$ cat src/rtl/nbody_pair_scheduler.sv
// Pair sequencer for the pipelined N-body acceleration calculator: issues every
// ordered (i, j) pair, closes the per-body accumulation loop and streams results.
module nbody_pair_scheduler #(
   parameter int N_MAX   = 16,
   parameter int IDX_W   = 4,
   parameter int ACC_LAT = 24,
   parameter int ADD_TAP = 22
) (
   input  logic             i_clk,
   input  logic             i_rst,
   input  logic             i_start,
   input  logic [IDX_W:0]   i_n_bodies,
   output logic             o_busy,
   output logic             o_done,
   output logic [IDX_W-1:0] o_rd_i_addr,
   output logic [IDX_W-1:0] o_rd_j_addr,
   input  logic [31:0]      i_rd_i_x,
   input  logic [31:0]      i_rd_i_y,
   input  logic [31:0]      i_rd_j_x,
   input  logic [31:0]      i_rd_j_y,
   input  logic [31:0]      i_rd_j_m,
   output logic [31:0]      o_b1_x,
   output logic [31:0]      o_b1_y,
   output logic [31:0]      o_b2_x,
   output logic [31:0]      o_b2_y,
   output logic [31:0]      o_m_b2,
   output logic             o_pair_valid,
   output logic [31:0]      o_a_b1_x,
   output logic [31:0]      o_a_b1_y,
   input  logic [31:0]      i_acc_x,
   input  logic [31:0]      i_acc_y,
   output logic             o_acc_valid,
   output logic [IDX_W-1:0] o_acc_idx,
   output logic [31:0]      o_acc_x,
   output logic [31:0]      o_acc_y
);

   localparam int MIN_P = ACC_LAT - ADD_TAP + 1;
   localparam int S_W   = $clog2(N_MAX + MIN_P + 1);
   localparam int D_W   = $clog2(ACC_LAT + 2);

   typedef enum logic [2:0] {S_IDLE, S_CLEAR, S_ISSUE, S_DRAIN, S_OUTPUT} state_t;
   typedef struct packed {
      logic             valid;
      logic [IDX_W-1:0] idx;
   } tag_t;

   state_t           state_q, state_d;
   logic             done_d;
   logic [S_W-1:0]   n_q, p_q, s_cnt, j_cnt;
   logic [D_W-1:0]   d_cnt;
   logic [S_W-1:0]   n_in, p_in;
   logic             last_slot, last_round, out_last;
   logic             issue, s_in_range, slot_real;
   logic             s1_slot, s1_real;
   logic [IDX_W-1:0] s1_idx, iss_idx;
   tag_t             tag_pipe [ACC_LAT];
   tag_t             rd_tag, wb_tag;
   logic [31:0]      part_x [N_MAX];
   logic [31:0]      part_y [N_MAX];

   assign n_in       = S_W'(i_n_bodies);
   assign p_in       = (n_in > S_W'(MIN_P)) ? n_in : S_W'(MIN_P);
   assign last_slot  = (s_cnt == p_q - S_W'(1));
   assign last_round = (j_cnt == n_q - S_W'(1));
   assign out_last   = (s_cnt == n_q - S_W'(1));

   // NOTE: sequential state uses non-blocking assignments so every register samples pre-edge values.
   always_ff @(posedge i_clk or posedge i_rst) begin
      if (i_rst) begin
         state_q <= S_IDLE;
         o_done  <= 1'b0;
      end else begin
         state_q <= state_d;
         o_done  <= done_d;
      end
   end

   // NOTE: defaults come first so no path leaves a variable unassigned and infers a latch.
   always_comb begin
      state_d = state_q;
      done_d  = 1'b0;
      case (state_q)
         S_IDLE:   if (i_start) begin
                      if (i_n_bodies == '0) done_d = 1'b1;
                      else                  state_d = S_CLEAR;
                   end
         S_CLEAR:  state_d = (n_q == S_W'(1)) ? S_OUTPUT : S_ISSUE;
         S_ISSUE:  if (last_slot && last_round) state_d = S_DRAIN;
         // Two extra cycles cover the memory read and the issue register.
         S_DRAIN:  if (d_cnt == D_W'(ACC_LAT + 1)) state_d = S_OUTPUT;
         S_OUTPUT: if (out_last) begin
                      state_d = S_IDLE;
                      done_d  = 1'b1;
                   end
         default:  state_d = S_IDLE;
      endcase
   end

   always_ff @(posedge i_clk or posedge i_rst) begin
      if (i_rst) begin
         n_q   <= '0;
         p_q   <= '0;
         s_cnt <= '0;
         j_cnt <= '0;
         d_cnt <= '0;
      end else begin
         case (state_q)
            S_IDLE: begin
               s_cnt <= '0;
               j_cnt <= '0;
               d_cnt <= '0;
               if (i_start) begin
                  n_q <= n_in;
                  p_q <= p_in;
               end
            end
            S_ISSUE:
               if (last_slot) begin
                  s_cnt <= '0;
                  j_cnt <= j_cnt + S_W'(1);
               end else begin
                  s_cnt <= s_cnt + S_W'(1);
               end
            S_DRAIN:  d_cnt <= d_cnt + D_W'(1);
            S_OUTPUT: s_cnt <= s_cnt + S_W'(1);
            default: begin
               s_cnt <= '0;
               j_cnt <= '0;
               d_cnt <= '0;
            end
         endcase
      end
   end

   assign issue       = (state_q == S_ISSUE);
   assign s_in_range  = (s_cnt < n_q);
   assign slot_real   = issue && s_in_range && (s_cnt != j_cnt);
   assign o_rd_i_addr = (issue && s_in_range) ? s_cnt[IDX_W-1:0] : '0;
   assign o_rd_j_addr = issue ? j_cnt[IDX_W-1:0] : '0;

   // Address cycle -> memory read cycle -> issue cycle.
   always_ff @(posedge i_clk or posedge i_rst) begin
      if (i_rst) begin
         s1_slot      <= 1'b0;
         s1_real      <= 1'b0;
         s1_idx       <= '0;
         o_b1_x       <= '0;
         o_b1_y       <= '0;
         o_b2_x       <= '0;
         o_b2_y       <= '0;
         o_m_b2       <= '0;
         o_pair_valid <= 1'b0;
         iss_idx      <= '0;
      end else begin
         s1_slot      <= issue;
         s1_real      <= slot_real;
         s1_idx       <= o_rd_i_addr;
         o_b1_x       <= s1_slot ? i_rd_i_x : '0;
         o_b1_y       <= s1_slot ? i_rd_i_y : '0;
         o_b2_x       <= s1_slot ? i_rd_j_x : '0;
         o_b2_y       <= s1_slot ? i_rd_j_y : '0;
         o_m_b2       <= s1_slot ? i_rd_j_m : '0;
         o_pair_valid <= s1_real;
         iss_idx      <= s1_idx;
      end
   end

   assign rd_tag = tag_pipe[ADD_TAP-1];
   assign wb_tag = tag_pipe[ACC_LAT-1];

   // NOTE: the partial array is cleared by reset, so it must remain flops rather than a RAM macro.
   always_ff @(posedge i_clk or posedge i_rst) begin
      if (i_rst) begin
         for (int k = 0; k < ACC_LAT; k++) tag_pipe[k] <= '0;
         for (int k = 0; k < N_MAX; k++) begin
            part_x[k] <= '0;
            part_y[k] <= '0;
         end
      end else if (state_q == S_CLEAR) begin
         for (int k = 0; k < ACC_LAT; k++) tag_pipe[k] <= '0;
         for (int k = 0; k < N_MAX; k++) begin
            part_x[k] <= '0;
            part_y[k] <= '0;
         end
      end else begin
         tag_pipe[0] <= '{valid: o_pair_valid, idx: iss_idx};
         for (int k = 1; k < ACC_LAT; k++) tag_pipe[k] <= tag_pipe[k-1];
         if (wb_tag.valid) begin
            part_x[wb_tag.idx] <= i_acc_x;
            part_y[wb_tag.idx] <= i_acc_y;
         end
      end
   end

   assign o_a_b1_x    = rd_tag.valid ? part_x[rd_tag.idx] : '0;
   assign o_a_b1_y    = rd_tag.valid ? part_y[rd_tag.idx] : '0;
   assign o_acc_valid = (state_q == S_OUTPUT);
   assign o_acc_idx   = o_acc_valid ? s_cnt[IDX_W-1:0] : '0;
   assign o_acc_x     = o_acc_valid ? part_x[s_cnt[IDX_W-1:0]] : '0;
   assign o_acc_y     = o_acc_valid ? part_y[s_cnt[IDX_W-1:0]] : '0;
   assign o_busy      = (state_q != S_IDLE) || o_done;

endmodule

$ cat config.mk
export PLATFORM = asap7
export DESIGN_NAME = nbody_pair_scheduler
export DESIGN_NICKNAME = d
export VERILOG_FILES = /design/src/rtl/nbody_pair_scheduler.sv
export SDC_FILE = /design/constraint.sdc
export NUM_CORES = 2
export LEC_CHECK = 0
export BUFFER_PORTS_ARGS = -buffer_cell BUFx3_ASAP7_75t_R
export CORE_ASPECT_RATIO = 1.1
export CORE_MARGIN = 0.5
export CORE_UTILIZATION = 30
export CORNER = TC
export CTS_CLUSTER_DIAMETER = 40
export DETAILED_ROUTE_END_ITERATION = 10
export PLACE_DENSITY = 0.49
export SLEW_MARGIN = 10
export SYNTH_ARGS = -nofsm -noshare
export SYNTH_HDL_FRONTEND = slang
export SYNTH_SLANG_ARGS = --single-unit
$ cat constraint.sdc
# times in ps, capacitances in fF
create_clock -name i_clk -period 9020 [get_ports i_clk]
set_input_delay 451 -clock i_clk [delete_from_list [all_inputs] [get_ports i_clk]]
set_output_delay 451 -clock i_clk [all_outputs]
set_load 2 [all_outputs]
==> impl_results.html <==
<table>
<tr><th>Metric</th><th>Value</th></tr>
<tr><th colspan="2">Worst setup path</th></tr>
<tr><td>Element type at the critical path end</td><td>output port</td></tr>
<tr><td>Kind of critical path</td><td>reg -&gt; out</td></tr>
<tr><td>Critical-path top delay cell</td><td>BUFx3_ASAP7_75t_R</td></tr>
<tr><td>Required time at the worst-slack endpoint</td><td>around 8600 ps</td></tr>
<tr><td>Ordered list of cells on the worst path</td><td>BUFx6f -&gt; BUFx3 -&gt; BUFx3 -&gt; BUFx3 -&gt; NAND2x1 -&gt; OA211x2 -&gt; OR3x1 -&gt; OA211x2 -&gt; OA21x2 -&gt; BUFx3</td></tr>
<tr><td>Maximum net fanout on the critical path</td><td>101</td></tr>
<tr><td>Delay of the slowest cell on the worst path</td><td>124 ps</td></tr>
<tr><td>Category of cells accounting for the largest share of critical-path delay</td><td>buffers and inverters</td></tr>
<tr><td>Register-to-register path setup slack</td><td>8279 ps</td></tr>
<tr><td>Most Frequent Cell on Critical Path</td><td>BUFx3_ASAP7_75t_R</td></tr>
<tr><td>Worst endpoint data arrival time</td><td>942 ps</td></tr>
<tr><td>Worst Setup Start Kind</td><td>register</td></tr>
<tr><td>Number of buffer and inverter stages on the critical path</td><td>5</td></tr>
<tr><th colspan="2">Final layout</th></tr>
<tr><td>Share of layout cells above drive strength 1</td><td>0.3395</td></tr>
<tr><td>Area grow syn2layout</td><td>10.97%</td></tr>
<tr><td>Fill cell count</td><td>about 18000</td></tr>
<tr><td>Final cell utilization of the core</td><td>0.3345</td></tr>
<tr><td>Layout Nets</td><td>9833</td></tr>
<tr><td>Post-route cell area</td><td>0.001279 mm^2</td></tr>
<tr><td>Commonest non-fill, non-tap cell in the layout</td><td>OA211x2_ASAP7_75t_R</td></tr>
<tr><td>Top library cells by usage in the layout, fill and taps aside</td><td>OA211x2_ASAP7_75t_R, NAND2x1_ASAP7_75t_R, DFFASRHQNx1_ASAP7_75t_R, TIEHIx1_ASAP7_75t_R, INVx1_ASAP7_75t_R</td></tr>
<tr><td>Antenna diodes</td><td>0</td></tr>
<tr><th colspan="2">Global routing</th></tr>
<tr><td>All-layer global routing usage</td><td>0.1069</td></tr>
<tr><td>Maximum number of pins on one net before global-route repair</td><td>195</td></tr>
<tr><td>Total gr overflow</td><td>0</td></tr>
<tr><td>Global-route wire length before repair</td><td>51.63 mm</td></tr>
<tr><td>Vias in the first global route</td><td>77190</td></tr>
<tr><th colspan="2">Placed design</th></tr>
<tr><td>Area of placed instances</td><td>0.001224 mm^2</td></tr>
<tr><td>Gp weighted congestion</td><td>0.5593</td></tr>
<tr><td>Half-perimeter wire length of the detailed placement result</td><td>20.65 mm</td></tr>
<tr><td>Number of port buffers</td><td>~540</td></tr>
<tr><th colspan="2">Power</th></tr>
<tr><td>Total leakage power</td><td>1089 nW</td></tr>
<tr><td>Register share of total power</td><td>0.254</td></tr>
<tr><td>Share of total power in the clock network</td><td>0.398</td></tr>
<tr><td>Power per standard cell area</td><td>358.3 mW/mm^2</td></tr>
<tr><td>Combinational share of power</td><td>0.348</td></tr>
<tr><td>Worst supply voltage drop on vdd</td><td>just under 0.0003 V</td></tr>
<tr><td>Power Total</td><td>between 400 and 500 uW</td></tr>
<tr><td>Internal Dissipation</td><td>290.3 uW</td></tr>
<tr><td>Switching power summed over all nets</td><td>166.9 uW</td></tr>
<tr><td>Switching part of the total power</td><td>0.3641</td></tr>
<tr><th colspan="2">Route</th></tr>
<tr><td>Number of DRC violations after detailed-routing iteration 0</td><td>2439</td></tr>
<tr><td>Antenna Nets Post-Route</td><td>0</td></tr>
<tr><td>Top layer reached by signal wires</td><td>M6</td></tr>
<tr><td>Total iterations of the first detailed-routing run</td><td>5</td></tr>
<tr><td>Vias after detailed routing</td><td>89690</td></tr>
<tr><td>Mean routed wirelength per cell</td><td>3.538 um</td></tr>
<tr><td>Total routed wire length on the M2 layer</td><td>13.84 mm</td></tr>
<tr><td>Vias per cell</td><td>8.635</td></tr>
<tr><td>Detailed-route wire length</td><td>~37 mm</td></tr>
<tr><td>Total M3 wirelength after detailed routing</td><td>17.47 mm</td></tr>
<tr><td>DR DRC count</td><td>0</td></tr>
<tr><td>M4 routed wirelength</td><td>between 4 and 5 mm</td></tr>
<tr><th colspan="2">Floorplanning</th></tr>
<tr><td>Die extent in y</td><td>about 66 um</td></tr>
<tr><td>Number of placement rows</td><td>240</td></tr>
<tr><td>Die outline area</td><td>0.003967 mm^2</td></tr>
<tr><td>Total I/O pin count</td><td>536</td></tr>
<tr><td>Die X</td><td>60.10 um</td></tr>
<tr><td>Effective utilization at floorplan</td><td>0.3014</td></tr>
<tr><td>Placeable core area</td><td>0.003825 mm^2</td></tr>
<tr><th colspan="2">Timing</th></tr>
<tr><td>Portion of the clock cycle consumed by the worst path in the final layout</td><td>0.1545</td></tr>
<tr><td>Max frequency</td><td>717.7 MHz</td></tr>
<tr><td>Hold Vio Cnt, Final</td><td>0</td></tr>
<tr><td>Max-Slew Margin vs Limit</td><td>-0.2397</td></tr>
<tr><td>Worst hold-check slack</td><td>42.80 ps</td></tr>
<tr><td>Unrepaired setup endpoints after global routing</td><td>false</td></tr>
<tr><td>Final Setup Violations</td><td>0</td></tr>
<tr><td>Measured slew at the worst slew-check pin</td><td>396.7 ps</td></tr>
<tr><td>Fin Setup TNS</td><td>0 ps</td></tr>
<tr><td>Count of pins over their slew limit</td><td>166</td></tr>
<tr><td>Worst clock skew</td><td>15.70 ps</td></tr>
<tr><td>Final critical path time including I/O delays and setup</td><td>~1400 ps</td></tr>
<tr><th colspan="2">Logic synthesis</th></tr>
<tr><td>Unique masters post-synth</td><td>38</td></tr>
<tr><td>Count of state elements after synthesis</td><td>1341</td></tr>
<tr><td>Share of flip-flops with an asynchronous set or reset</td><td>1.000</td></tr>
<tr><td>Syn Inst Count</td><td>about 8400</td></tr>
<tr><td>Sequential fraction of the synthesis area</td><td>0.4410</td></tr>
<tr><td>Fraction of post-synthesis cell area in the top cell type by area</td><td>0.4410</td></tr>
<tr><td>Syn_area_per_cell</td><td>0.1378 um^2</td></tr>
<tr><td>Number of warning messages in the yosys log</td><td>1</td></tr>
<tr><td>Main synth FF type</td><td>DFFASRHQNx1_ASAP7_75t_R</td></tr>
<tr><td>Largest area contributor in the synthesized netlist</td><td>DFFASRHQNx1_ASAP7_75t_R</td></tr>
<tr><td>Synth Cell Area</td><td>about 0.0012 mm^2</td></tr>
<tr><td>Top area cells in the synthesized netlist</td><td>DFFASRHQNx1_ASAP7_75t_R, OA211x2_ASAP7_75t_R, NAND2x1_ASAP7_75t_R</td></tr>
<tr><th colspan="2">Clock tree</th></tr>
<tr><td>Clock network latency to the later pin of the worst-skew pair</td><td>127 ps</td></tr>
<tr><td>Clock edge transition at the registers on the reported setup and hold paths</td><td>approximately 17 ps</td></tr>
<tr><td>CTS tree</td><td>done</td></tr>
<tr><td>Number of buffers inserted for hold repair after clock tree synthesis</td><td>0</td></tr>
<tr><td>Num Clock Sinks</td><td>1341</td></tr>
<tr><td>Clock tree root buffer cell</td><td>BUFx16f_ASAP7_75t_R</td></tr>
<tr><td>Number of buffers added for setup after CTS</td><td>0</td></tr>
<tr><td>Total clock buffers created by CTS</td><td>between 80 and 90</td></tr>
<tr><td>PostCTS Resize Cnt</td><td>0</td></tr>
<tr><td>Maximum level of the CTS H-tree</td><td>3</td></tr>
<tr><td>Buffer levels on the longest clock path</td><td>4</td></tr>
<tr><th colspan="2">Run status</th></tr>
<tr><td>Violations in the final reports</td><td>slew limit</td></tr>
<tr><td>Status</td><td>finished with violations</td></tr>
<tr><th colspan="2">Worst hold path</th></tr>
<tr><td>Class of the tightest hold or removal check</td><td>reg -&gt; reg</td></tr>
<tr><th colspan="2">Flow run</th></tr>
<tr><td>Max-cap violation count</td><td>0</td></tr>
</table>
## synth_stat cells (14+ instances only)
cell type / instances
BUFx4f_ASAP7_75t_R: 17
OA211x2_ASAP7_75t_R: 2019
INVx1_ASAP7_75t_R: 686
OA21x2_ASAP7_75t_R: 138
AO21x1_ASAP7_75t_R: 262
OAI21x1_ASAP7_75t_R: 55
BUFx6f_ASAP7_75t_R: 16
AND2x2_ASAP7_75t_R: 234
BUFx3_ASAP7_75t_R: 135
NAND2x1_ASAP7_75t_R: 1949
BUFx2_ASAP7_75t_R: 701
OR3x1_ASAP7_75t_R: 379
BUFx12f_ASAP7_75t_R: 14
DFFASRHQNx1_ASAP7_75t_R: 1341
AND3x1_ASAP7_75t_R: 158
NOR2x1_ASAP7_75t_R: 187
## layout make-up
cell class / instances / area (um^2) / area share
Inverter: 691 / 30.68 / 0.02398
Timing Repair Buffer: 688 / 69.17 / 0.05407
Multi-Input combinational cell: 5451 / 543.0 / 0.4245
Sequential cell: 1341 / 508.3 / 0.3974
Clock buffer: 129 / 45.13 / 0.03528
Tap cell: 722 / 21.05 / 0.01646
Tie cell: 1341 / 58.66 / 0.04585
Clock inverter: 24 / 3.120 / 0.002439
## state kept, by name, indices dropped and copies added, names as in the netlist, 2 cells and up
register and count:
part_x 512, part_y 512, tag_pipe 115, o_b1_x 32
o_b1_y 32, o_b2_x 32, o_b2_y 32, o_m_b2 32
d_cnt 5, j_cnt 5, n_q 5, rd_tag 5
s_cnt 5, iss_idx 4, s1_idx 4, state_q 3
p_q 2
## logic make-up (layout without fill, tap and decap cells)
logic type,after synthesis,after routing,share of synthesized area
adders and majority gates,2,2,0.0002277
buffers and inverters,1575,1532,0.08788
other,1,1341,0.00003795
DFF,1341,1341,0.4410
xor gates and xnor gates,23,23,0.003213
AOI/OAI and AO/OA,2489,2489,0.2442
and+or+nand+nor,2937,2937,0.2234
## power by group through the flow
stage                     sequential [mW]  combinational [mW]  clock, mW
after detailed placement            0.119               0.156          0
final                               0.116               0.160      0.182
after CTS                           0.116               0.156      0.184
after floorplan                     0.118               0.133          0
after global routing                0.117               0.166      0.190
after global placement              0.119               0.155          0
## per-stage QoR
step	setup slack, ps	std cells
2_1_floorplan	4795	9708
3_3_place_gp	7811	10220
3_5_place_dp	7808	10220
4_1_cts	7652	10370
5_1_grt	7613	10390
6_report	7627	10390
## metal layers
layer / global-route usage / up-vias
M7: 0 / -
M6: 0.001504 / 0
M5: 0.01634 / 18
M4: 0.04324 / 608
M3: 0.2157 / 6138
M2: 0.2471 / 53090
M1: - / 29830
## final timing paths
kind                                  from          end  cells past startpoint
worst max-delay path              s_cnt[0]  o_acc_y[21]                     10
worst min-delay path             s1_idx[2]   iss_idx[2]                      1
worst max register to register  state_q[0]  part_y[267]                      7
worst min register to register   s1_idx[2]   iss_idx[2]                      1
max in group asynchronous            i_rst    o_b2_y[9]                      6
min in group asynchronous            i_rst  part_x[314]                      2
No activity file was read; power rests on OpenSTA's default activity.
